File: config.mk
export PLATFORM = ihp-sg13g2
export DESIGN_NAME = ula_serial_ctrl_flat
export DESIGN_NICKNAME = d
export VERILOG_FILES = /design/src/rtl/ula_serial_ctrl_if.sv /design/src/rtl/ula_serial_ctrl.sv /design/src/flat_wrapper.sv
export SDC_FILE = /design/constraint.sdc
export NUM_CORES = 1
export LEC_CHECK = 0
export ABC_AREA = 1
export BUFFER_PORTS_ARGS = -buffer_cell sg13g2_buf_4
export CORE_MARGIN = 30
export CORE_UTILIZATION = 50
export CTS_CLUSTER_DIAMETER = 200
export DETAILED_ROUTE_END_ITERATION = 8
export MAX_ROUTING_LAYER = Metal4
export PLACE_DENSITY = 0.81
export SYNTH_ARGS = -nofsm -noshare
export SYNTH_HDL_FRONTEND = slang
export SYNTH_SLANG_ARGS = --single-unit
File: constraint.sdc
create_clock -name clk -period 3 [get_ports clk]
set_input_delay 0.45 -clock clk [delete_from_list [all_inputs] [get_ports clk]]
set_output_delay 0.45 -clock clk [all_outputs]
set_load 0.01 [all_outputs]
File: src/rtl/ula_serial_ctrl_if.sv
// Request/response bus between the MIPS control/datapath and the serial ULA sequencer.
// ULA_SERIAL_FLAGS_EN adds the zero/ovf status flags to the response side.
interface ula_serial_ctrl_if #(
  parameter int WIDTH = 32
);
  logic             start;
  logic [2:0]       ulaOp;
  logic [WIDTH-1:0] op_a;
  logic [WIDTH-1:0] op_b;
  logic             busy;
  logic             done;
  logic [WIDTH-1:0] result;
`ifdef ULA_SERIAL_FLAGS_EN
  logic             zero;
  logic             ovf;

  modport master (
    output start, ulaOp, op_a, op_b,
    input  busy, done, result, zero, ovf
  );

  modport slave (
    input  start, ulaOp, op_a, op_b,
    output busy, done, result, zero, ovf
  );
`else
  modport master (
    output start, ulaOp, op_a, op_b,
    input  busy, done, result
  );

  modport slave (
    input  start, ulaOp, op_a, op_b,
    output busy, done, result
  );
`endif
endinterface

File: src/rtl/ula_serial_ctrl.sv
// Bit-serial sequencer for the 1-bit ULA slice: LSB first, carry fed back bit to bit.
// Define ULA_SERIAL_FLAGS_EN to add the registered zero/ovf flags on the bus.
module ula_serial_ctrl #(
  parameter int WIDTH = 32
) (
  input  logic                  clk,
  input  logic                  rst,
  ula_serial_ctrl_if.slave      bus,
  output logic [2:0]            slice_op,
  output logic                  slice_a,
  output logic                  slice_b,
  output logic                  slice_cin,
  input  logic                  slice_y,
  input  logic                  slice_cout
);

  localparam int CW = (WIDTH > 2) ? $clog2(WIDTH) : 1;

  localparam logic [2:0] OP_AND = 3'b000;
  localparam logic [2:0] OP_OR  = 3'b001;
  localparam logic [2:0] OP_ADD = 3'b010;
  localparam logic [2:0] OP_SUB = 3'b110;
  localparam logic [2:0] OP_SLT = 3'b111;

  typedef enum logic [1:0] {
    S_IDLE = 2'd0,
    S_RUN  = 2'd1,
    S_DONE = 2'd2
  } state_t;

  state_t           state_q, state_d;
  logic [2:0]       op_q, op_d;
  logic [WIDTH-1:0] a_q, a_d;
  logic [WIDTH-1:0] b_q, b_d;
  logic             carry_q, carry_d;
  logic [CW-1:0]    idx_q, idx_d;
  logic [WIDTH-1:0] result_q, result_d;
  logic             busy_q, busy_d;
  logic             done_q, done_d;
  logic             zero_q, zero_d;
  logic             ovf_q, ovf_d;

  logic             op_valid;
  logic             last_bit;
  logic             msb_ovf;
  logic [WIDTH-1:0] shifted;
  logic [WIDTH-1:0] final_res;

  always_comb begin
    op_valid = (bus.ulaOp == OP_AND) || (bus.ulaOp == OP_OR) || (bus.ulaOp == OP_ADD) ||
               (bus.ulaOp == OP_SUB) || (bus.ulaOp == OP_SLT);
  end

  assign last_bit = (idx_q == CW'(WIDTH - 1));
  // At the MSB the carry flop is the carry in, so in/out disagreement means signed overflow.
  assign msb_ovf  = carry_q ^ slice_cout;
  assign shifted  = {slice_y, result_q[WIDTH-1:1]};

  always_comb begin
    state_d   = state_q;
    op_d      = op_q;
    a_d       = a_q;
    b_d       = b_q;
    carry_d   = carry_q;
    idx_d     = idx_q;
    result_d  = result_q;
    busy_d    = busy_q;
    done_d    = 1'b0;
    zero_d    = zero_q;
    ovf_d     = ovf_q;
    final_res = shifted;

    case (state_q)
      S_IDLE: begin
        if (bus.start) begin
          op_d     = bus.ulaOp;
          a_d      = bus.op_a;
          b_d      = bus.op_b;
          idx_d    = '0;
          carry_d  = (bus.ulaOp == OP_SUB) || (bus.ulaOp == OP_SLT);
          result_d = '0;
          ovf_d    = 1'b0;
          busy_d   = 1'b1;
          if (op_valid) begin
            state_d = S_RUN;
            zero_d  = 1'b0;
          end else begin
            state_d = S_DONE;
            done_d  = 1'b1;
            zero_d  = 1'b1;
          end
        end
      end

      S_RUN: begin
        a_d     = a_q >> 1;
        b_d     = b_q >> 1;
        carry_d = slice_cout;
        idx_d   = idx_q + CW'(1);
        if (op_q == OP_SLT) begin
          final_res = {{(WIDTH-1){1'b0}}, slice_y ^ msb_ovf};
        end
        if (last_bit) begin
          result_d = final_res;
          state_d  = S_DONE;
          done_d   = 1'b1;
          zero_d   = (final_res == '0);
          ovf_d    = ((op_q == OP_ADD) || (op_q == OP_SUB)) && msb_ovf;
        end else begin
          result_d = shifted;
        end
      end

      S_DONE: begin
        state_d = S_IDLE;
        busy_d  = 1'b0;
      end

      default: begin
        state_d = S_IDLE;
        busy_d  = 1'b0;
      end
    endcase
  end

  always_ff @(posedge clk or posedge rst) begin
    if (rst) begin
      state_q  <= S_IDLE;
      op_q     <= '0;
      a_q      <= '0;
      b_q      <= '0;
      carry_q  <= 1'b0;
      idx_q    <= '0;
      result_q <= '0;
      busy_q   <= 1'b0;
      done_q   <= 1'b0;
      zero_q   <= 1'b0;
      ovf_q    <= 1'b0;
    end else begin
      state_q  <= state_d;
      op_q     <= op_d;
      a_q      <= a_d;
      b_q      <= b_d;
      carry_q  <= carry_d;
      idx_q    <= idx_d;
      result_q <= result_d;
      busy_q   <= busy_d;
      done_q   <= done_d;
      zero_q   <= zero_d;
      ovf_q    <= ovf_d;
    end
  end

  // Slice drive comes straight from flops; SLT runs on the slice as a subtract.
  always_comb begin
    slice_op  = 3'b000;
    slice_a   = 1'b0;
    slice_b   = 1'b0;
    slice_cin = 1'b0;
    if (state_q == S_RUN) begin
      slice_op  = (op_q == OP_SLT) ? OP_SUB : op_q;
      slice_a   = a_q[0];
      slice_b   = b_q[0];
      slice_cin = carry_q;
    end
  end

  assign bus.busy   = busy_q;
  assign bus.done   = done_q;
  assign bus.result = result_q;

`ifdef ULA_SERIAL_FLAGS_EN
  assign bus.zero = zero_q;
  assign bus.ovf  = ovf_q;
`else
  logic unused_flags;
  assign unused_flags = zero_q ^ ovf_q;
`endif

endmodule
File: src/flat_wrapper.sv
// flat-port wrapper written by rule: the top's interface ports become plain ports
module ula_serial_ctrl_flat 
#(
  parameter int WIDTH = 32
)
  (clk, rst, slice_op, slice_a, slice_b, slice_cin, slice_y, slice_cout, bus_start, bus_ulaOp, bus_op_a, bus_op_b, bus_busy, bus_done, bus_result);
  ula_serial_ctrl_if #(.WIDTH(WIDTH)) bus_i ();
  input  logic clk;
  input  logic rst;
  output logic [2:0] slice_op;
  output logic slice_a;
  output logic slice_b;
  output logic slice_cin;
  input  logic slice_y;
  input  logic slice_cout;
  input wire logic [$bits(bus_i.start)-1:0] bus_start;
  input wire logic [$bits(bus_i.ulaOp)-1:0] bus_ulaOp;
  input wire logic [$bits(bus_i.op_a)-1:0] bus_op_a;
  input wire logic [$bits(bus_i.op_b)-1:0] bus_op_b;
  output wire logic [$bits(bus_i.busy)-1:0] bus_busy;
  output wire logic [$bits(bus_i.done)-1:0] bus_done;
  output wire logic [$bits(bus_i.result)-1:0] bus_result;
  assign bus_i.start = bus_start;
  assign bus_i.ulaOp = bus_ulaOp;
  assign bus_i.op_a = bus_op_a;
  assign bus_i.op_b = bus_op_b;
  assign bus_busy = bus_i.busy;
  assign bus_done = bus_i.done;
  assign bus_result = bus_i.result;
  ula_serial_ctrl #(.WIDTH(WIDTH)) u_core (.clk(clk), .rst(rst), .bus(bus_i), .slice_op(slice_op), .slice_a(slice_a), .slice_b(slice_b), .slice_cin(slice_cin), .slice_y(slice_y), .slice_cout(slice_cout));
endmodule
Word level (Yosys, flattened, before mapping)
Cells that the tools add are included.
{ "classes": {"addsub": 1, "eq_ne": 9, "n_mux": 27, "bitwise": 3, "n_reduce_logical": 12} }
{ "ops": {"columns": ["cell", "count"], "rows": [
  ["32-bit one-hot mux with 2 select lines", 3],
  ["32-bit two-way mux", 5],
  ["5-bit one-hot mux with 2 select lines", 1],
  ["3-bit == test, second input constant", 3],
  ["1-bit two-way mux", 8],
  ["2-bit AND reduction", 4],
  ["2-bit two-way mux", 3],
  ["3-bit two-way mux", 2],
  ["1-bit one-hot mux with 2 select lines", 3],
  ["5-bit by 1-bit adder with 5-bit output, second input constant", 1],
  ["5-bit == test, second input constant", 1],
  ["1-bit logical OR", 5],
  ["5-bit two-way mux", 1],
  ["2-bit one-hot mux with 2 select lines", 1],
  ["3-bit by 1-bit == test with 1-bit output, second input constant", 1],
  ["3-bit by 2-bit == test with 1-bit output, second input constant", 1],
  ["3-bit logical NOT", 1],
  ["2-bit by 1-bit == test with 1-bit output, second input constant", 1],
  ["2-bit logical NOT", 1],
  ["2-bit by 1-bit inequality test with 1-bit output, second input constant", 1],
  ["2-bit inequality test, second input constant", 1],
  ["2-bit nonzero test", 1],
  ["1-bit bitwise XOR", 2],
  ["1-bit inverter", 1]
]} }
{ "totals": {"regBits": 109, "out_inout_bits": 40, "wordCells": 61} }

Longest topological paths before layout
Gate-level depths: netlist of run 1.
{ "depth": {"word_depth": 8, "ltp_mapped": 9, "ltp_nobuf": 7} }

Worst setup path before layout of run 1
No wires, ideal clock.
{ "synth_timing": {"kind": "register to output", "start": "register u_core.state_q[1]", "end": "output port slice_op[0]", "arrival_ns": 0.670, "t_required_ns": 2.550, "setup_slack_ns": 1.880, "stages_incl_launch_ff": 8, "n_path_buf": 3, "path_cell_list": "dfrbpq_1 inv_2 nand2_2 buf_8 inv_8 buf_8 buf_4 and3_1"} }
{ "synth_via": {"elab_chain_len": 2} }
{ "synth_rtl": {"columns": ["element", "line_no", "source"], "rows": [
  ["start: declaration", "ula_serial_ctrl.sv:31", "state_t state_q, state_d;"],
  ["start signal: assignment", "ula_serial_ctrl.sv:140", "state_q <= state_d;"],
  ["2-bit by 1-bit == test with 1-bit output", "ula_serial_ctrl.sv:160", "if (state_q == S_RUN) begin"],
  ["3-bit two-way mux", "ula_serial_ctrl.sv:160", null],
  ["end: declaration", "flat_wrapper.sv:10", "output logic [2:0] slice_op;"]
]} }
Every way passes these cells.

Worst setup path after layout of run 1
{ "layout_timing": {"start": "register u_core.state_q[1]", "end": "register u_core.b_q[14]"} }
{ "layout_via": {"elab_chain_len": 3, "elab_cells_between_ends": 6, "cone_classes": "2 x eq/ne; 1 x mux; 3 x reduce/logical"} }
{ "layout_rtl": {"columns": ["element", "line_no", "source"], "rows": [
  ["2-bit by 1-bit == test with 1-bit output or 2-bit logical NOT (tied branches)", "ula_serial_ctrl.sv:73", "case (state_q)"],
  ["2-bit nonzero test (no line) or 2-bit inequality test (tied branches)", null, null],
  ["2-bit AND reduction (no line)", null, null],
  ["end signal: assignment", "ula_serial_ctrl.sv:131", "b_q <= '0;"],
  ["end signal: assignment", "ula_serial_ctrl.sv:143", "b_q <= b_d;"],
  ["end: declaration", "ula_serial_ctrl.sv:34", "logic [WIDTH-1:0] b_q, b_d;"]
]} }
Several ways; a longest one is shown, not always the timed one.
A chain may end at the register's enable or synchronous reset.

==> results of run 1 <==
## metal layers
metal	up-vias	wire length [microns]
Metal3	149	8832
Metal2	2009	10260
Metal1	2274	-
Metal4	0	611
Metal5	-	0
## cell usage in the layout, fill, tap and decap left out, types with 2 or more instances in the layout
cell type / count
a22oi_1: 62
nand2_1: 76
inv_8: 2
inv_1: 107
nand2b_1: 2
dfrbpq_1: 109
nor3_1: 3
nand3_1: 32
a21o_1: 2
nor2_2: 3
a21oi_1: 6
nand2_2: 4
buf_1: 74
o21ai_1: 102
buf_8: 16
nor2_1: 11
buf_4: 113
## where the power goes
group / switching [uW] / total, uW / internal (uW)
sequential: 188 / 2910 / 2720
combinational: 808 / 1320 / 512
clock: 328 / 734 / 406
## flip-flops by register name, indices dropped and copies added (netlist names)
| register | count |
|---|---|
| u_core.carry_q | 1 |
| u_core.state_q | 2 |
| u_core.b_q | 32 |
| u_core.bus.busy | 1 |
| u_core.idx_q | 5 |
| u_core.op_q | 3 |
| u_core.a_q | 32 |
| u_core.bus.result | 32 |
| u_core.bus.done | 1 |
## through the flow
step	util, %	instance area (sq um)	power (uW)	hold WS, ps
after floorplan	-	9360	3871	274.0
after global routing	60.96	11310	5216	257.3
final	60.96	11310	4964	282.2
after global placement	58.76	10900	4137	281.9
after CTS	60.96	11310	4971	268.5
after detailed placement	58.76	10900	4232	286.7
## cells by family (layout without fill, tap and decap cells)
kind of cell	after synthesis	count (layout)	share of synthesized area, %
buffers and inverters	147	313	13.16
xor gates and xnor gates	2	2	0.3102
AOI/OAI and AO/OA	173	173	18.08
DFF	109	109	57.06
and+or+nand+nor	133	133	11.38
## worst max-delay path: stages, from the launching register on
cell	delay (ps)
dfrbpq_1	180
inv_2	40
nand2_2	110
buf_1	200
buf_1	210
buf_1	170
buf_1	180
buf_1	210
o21ai_1	80
a22oi_1	90
## worst max path at each step
stage                           start        endpoint  slack, ps  cells after the start
floorplan                         rst   u_core.a_q[0]        470                      1
global placement            bus_start  u_core.b_q[11]       1390                      9
detailed placement          bus_start  u_core.b_q[11]       1290                      9
CTS                 u_core.state_q[1]         slice_b       1370                      5
global route        u_core.state_q[1]  u_core.b_q[20]       1280                      9
finish              u_core.state_q[1]  u_core.b_q[14]       1390                      9
## layout make-up
cell class / count / share of cell area, %
clock inverter: 3 / 0.1444
multi-input combinational: 308 / 24.66
clock buffer: 17 / 3.465
sequential: 109 / 47.22
inverter: 107 / 5.391
timing repair buffer: 186 / 19.12
==> results_dict.tcl, run 1 <==
set metrics [dict create \
    cts_setup_buffers 0 \
    netlist_area_sq_um 9360 \
    r2r-start "u_core.state_q[1]" \
    fillers 932 \
    clkSlewWorstSetupHoldPaths_ps 40 \
    multi_input_area_sq_um 2789 \
    worstHoldStart "bus_op_a[31]" \
    ant_nets 0 \
    area_growth_pct 20.82 \
    clockBufferDepth 2 \
    synth_top_area_cell "dfrbpq_1" \
    cp_max_fo 8 \
    avgRoutedWirePerCell_microns 26.99 \
    finClkSkew_ps 2.476 \
    fin_tns_setup_ps 0 \
    coreArea_sq_um 18550 \
    synth-seq-cells 109 \
    syn_inst 564 \
    grt_max_degree 17 \
    grt-ovfl-total 0 \
    fin_crit_ps 1615 \
    n_antenna_cell 0 \
    wirelength_mm 19.70 \
    synthTopCellsByArea "dfrbpq_1, o21ai_1, a22oi_1" \
    busiest_layer "Metal2" \
    first_iter_violations 288 \
    place_ws_ps 1295 \
    drv_fanout 1 \
    port_buffers 111 \
    p_leak_uw 0.5368 \
    initial_utilization_pct 50.46 \
    num_tap_cells 0 \
    start_kind "flip-flop" \
    grt_pass1_vias 4498 \
    hp-class "in2reg" \
    reg2reg_slack_ps 1390 \
    hold_violations 0 \
    htreeDepth 4 \
    relSlewSlack_pct 90.36 \
    nets 801 \
    violations "fanout limit" \
    yosysSeqAreaShare_pct 57.06 \
    drive_above_1_share_pct 19.04 \
    metal4_usage_pct 0 \
    yosysWarnings 1 \
    ir_drop_uv 5839 \
    postSynthAreaPerCell_sq_um 16.60 \
    ff_latch_area_sq_um 5340 \
    die_area_sq_um 38740 \
    hold_end "u_core.a_q[31]" \
    holdPathStages 3 \
    synth_fp_nets 636 \
    metal3_usage_pct 10.68 \
    tritoncts "built" \
    clock_latency_ps 340 \
    grt_pass1_wl_mm 30.61 \
    first_pass_iters 4 \
    synthDistinctLibCells 24 \
    viasPerCell 6.071 \
    row_count 36 \
    clock-root-buffer "buf_4" \
    max_slew.worst_pin.slew_ps 241.8 \
    synth_ff_type "dfrbpq_1" \
    worst-setup-path-type "reg2reg" \
    cts_sinks 109 \
    status "finished, violations left" \
    grt_antenna_before_repair 0 \
    yosys-top-cells-count "dfrbpq_1, inv_1, o21ai_1, nand2_1, a22oi_1" \
    dieHeight_microns 196.8 \
    postCtsHoldBufs 0 \
    synth_most_common_cell "dfrbpq_1" \
    cts_buffers 17 \
    stdcell_count 730 \
    finalCritPeriodShare_pct 53.83 \
    maxCapViolCount 0 \
    grtUsageTotal_pct 9.431 \
    route.detailed.drc 0 \
    reg2reg_depth 9 \
    vias 4432 \
    crit_arrival_ps 1820 \
    r2r-end "u_core.b_q[14]" \
    cts_resized 0 \
    io_pins 112 \
    fmax_mhz 619.3 \
    dpl.hpwl_mm 16.09 \
    cp-end-kind "flip-flop" \
    power_density_nw_per_um2 439.0 \
    yosysTopAreaCellShare_pct 57.06 \
    setup_viol 0 \
    critical_path_required_ps 3200 \
    layout_setup_ws_ps 1385 \
    use_metal2_pct 17.27 \
    rsz0062_at_grt "false" \
    die-width_microns 196.8 \
    place_inst 710 \
    place.gp.congestion 0.6936 \
    drv_slew 0 \
]
(Power assumes the default switching activity.)
==> inputs of run 2 (changes only) <==
clock period = 1.5 ns   (was 3 ns; I/O delays follow)
==> results_dict.tcl, run 2 (synthesis results as in run 1) <==
set metrics [dict create \
    cts_buffers 17 \
    clock_latency_ps 340 \
    dpl.hpwl_mm 15.82 \
    finalCritPeriodShare_pct 91.17 \
    worst-setup-path-type "reg2out" \
    place_ws_ps 311.5 \
    cp_max_fo 8 \
    reg2reg_slack_ps 310 \
    ir_drop_uv 24160 \
    startpoint "u_core.state_q[1]" \
    grt_antenna_before_repair 0 \
    wl_metal4_microns 425 \
    worstHoldStart "bus_op_b[31]" \
    drv_fanout 1 \
    tritoncts "built" \
    route.detailed.drc 0 \
    fin_crit_ps 1368 \
    critical_path_required_ps 1270 \
    maxCapViolCount 0 \
    die_area_sq_um 38740 \
    clockBufferDepth 2 \
    setup_viol 0 \
    dieHeight_microns 196.8 \
    nets 808 \
    violations "fanout limit" \
    top_layer "Metal4" \
    status "finished, violations left" \
    drive_above_1_share_pct 19.81 \
    p_leak_uw 0.5319 \
    cts_resized 0 \
    grt-ovfl-total 0 \
    finClkSkew_ps 3.661 \
    num_tap_cells 0 \
    place.gp.congestion 0.6849 \
    fin_tns_setup_ps 0 \
    n_antenna_cell 0 \
    die-width_microns 196.8 \
    cts_setup_buffers 0 \
    cp-end-kind "output pin" \
    cts_sinks 109 \
    slowest_stage "dfrbpq_1" \
    drt-metal2-wl_mm 10.45 \
    hold_violations 0 \
    utilization_pct 61.34 \
    avgRoutedWirePerCell_microns 26.65 \
    start_kind "flip-flop" \
    r2r-start "u_core.state_q[1]" \
    path_cells "inv_2 > nand2_2 > buf_4 > inv_8 > buf_2 > and3_1 > buf_4" \
    initial_utilization_pct 50.46 \
    vias 4359 \
    fillers 927 \
    grtUsageTotal_pct 9.338 \
    critPathMostFrequentCell "buf_4" \
    layout_commonest_cell "buf_4" \
    clock-root-buffer "buf_4" \
    io_pins 112 \
    layout_common_cells "buf_4, dfrbpq_1, inv_1" \
    drv_slew 0 \
    postCtsHoldBufs 0 \
    area_growth_pct 21.55 \
    first_pass_iters 4 \
    whs_ps 60.89 \
    route.metal3.wl_mm 8.771 \
    coreArea_sq_um 18550 \
    port_buffers 111 \
    first_iter_violations 246 \
    ff_latch_area_sq_um 5340 \
    grt_max_degree 17 \
    fmax_mhz 731.2 \
    crit_path_max_incr_delay_ps 180 \
    crit_arrival_ps 1140 \
    layout_setup_ws_ps 132.5 \
    relSlewSlack_pct 90.09 \
    grt_pass1_wl_mm 30.15 \
    hp-class "in2reg" \
    multi_input_area_sq_um 2789 \
    ant_nets 0 \
    power_density_nw_per_um2 874.5 \
    rsz0062_at_grt "false" \
    max_slew.worst_pin.slew_ps 248.4 \
    row_count 36 \
    grt_pass1_vias 4534 \
    viasPerCell 5.915 \
    htreeDepth 4 \
    wirelength_mm 19.64 \
    clkSlewWorstSetupHoldPaths_ps 40 \
]
[run 2: cell count changes in the layout (fill, tap and decap cells not counted)]
cell,before,now
inv_2,1,2
buf_4,113,114
buf_2,0,5
inv_1,107,106
buf_1,74,75
[run 2: power by group]
part | total [uW] | internal (uW) | switching (uW)
registers | 5810 | 5450 | 368
logic | 2640 | 1060 | 1590
clock network | 1490 | 811 | 683
total | 9950 | 7310 | 2640
[run 2: routing by layer]
layer	vias to the layer above	track usage [%]
Metal1	2289	-
Metal2	1986	16.81
Metal3	84	10.63
Metal4	0	0.2045
Metal5	-	-
[run 2: area by class of cell]
type	instances	area share, %
Clock buffer	17	3.444
Clock inverter	3	0.1435
Inverter	107	5.374
Multi-Input combinational cell	308	24.51
Sequential cell	109	46.93
Timing Repair Buffer	193	19.60
[run 2: worst paths after layout]
kind / to / cells past startpoint
max in group asynchronous: u_core.state_q[1] / 4
min in group asynchronous: u_core.b_q[2] / 2
worst min register to register: u_core.a_q[9] / 2
worst min-delay path: u_core.b_q[31] / 3
worst max register to register: u_core.a_q[15] / 8
worst max-delay path: slice_op[0] / 7
[run 2: worst max-delay path, delay by kind of cell (launching register included)]
| kind | cells | cell delay [ps] |
|---|---|---|
| buf+inv | 5 | 400 |
| flops | 1 | 180 |
| simple gates | 2 | 220 |
[run 2: per-stage QoR]
step,cell area [sq um],power (uW),std cells
2_1_floorplan,9362,7727,564
3_3_place_gp,10960,8318,716
3_5_place_dp,10970,8464,717
4_1_cts,11380,9964,737
5_1_grt,11380,10440,737
6_report,11380,9950,737
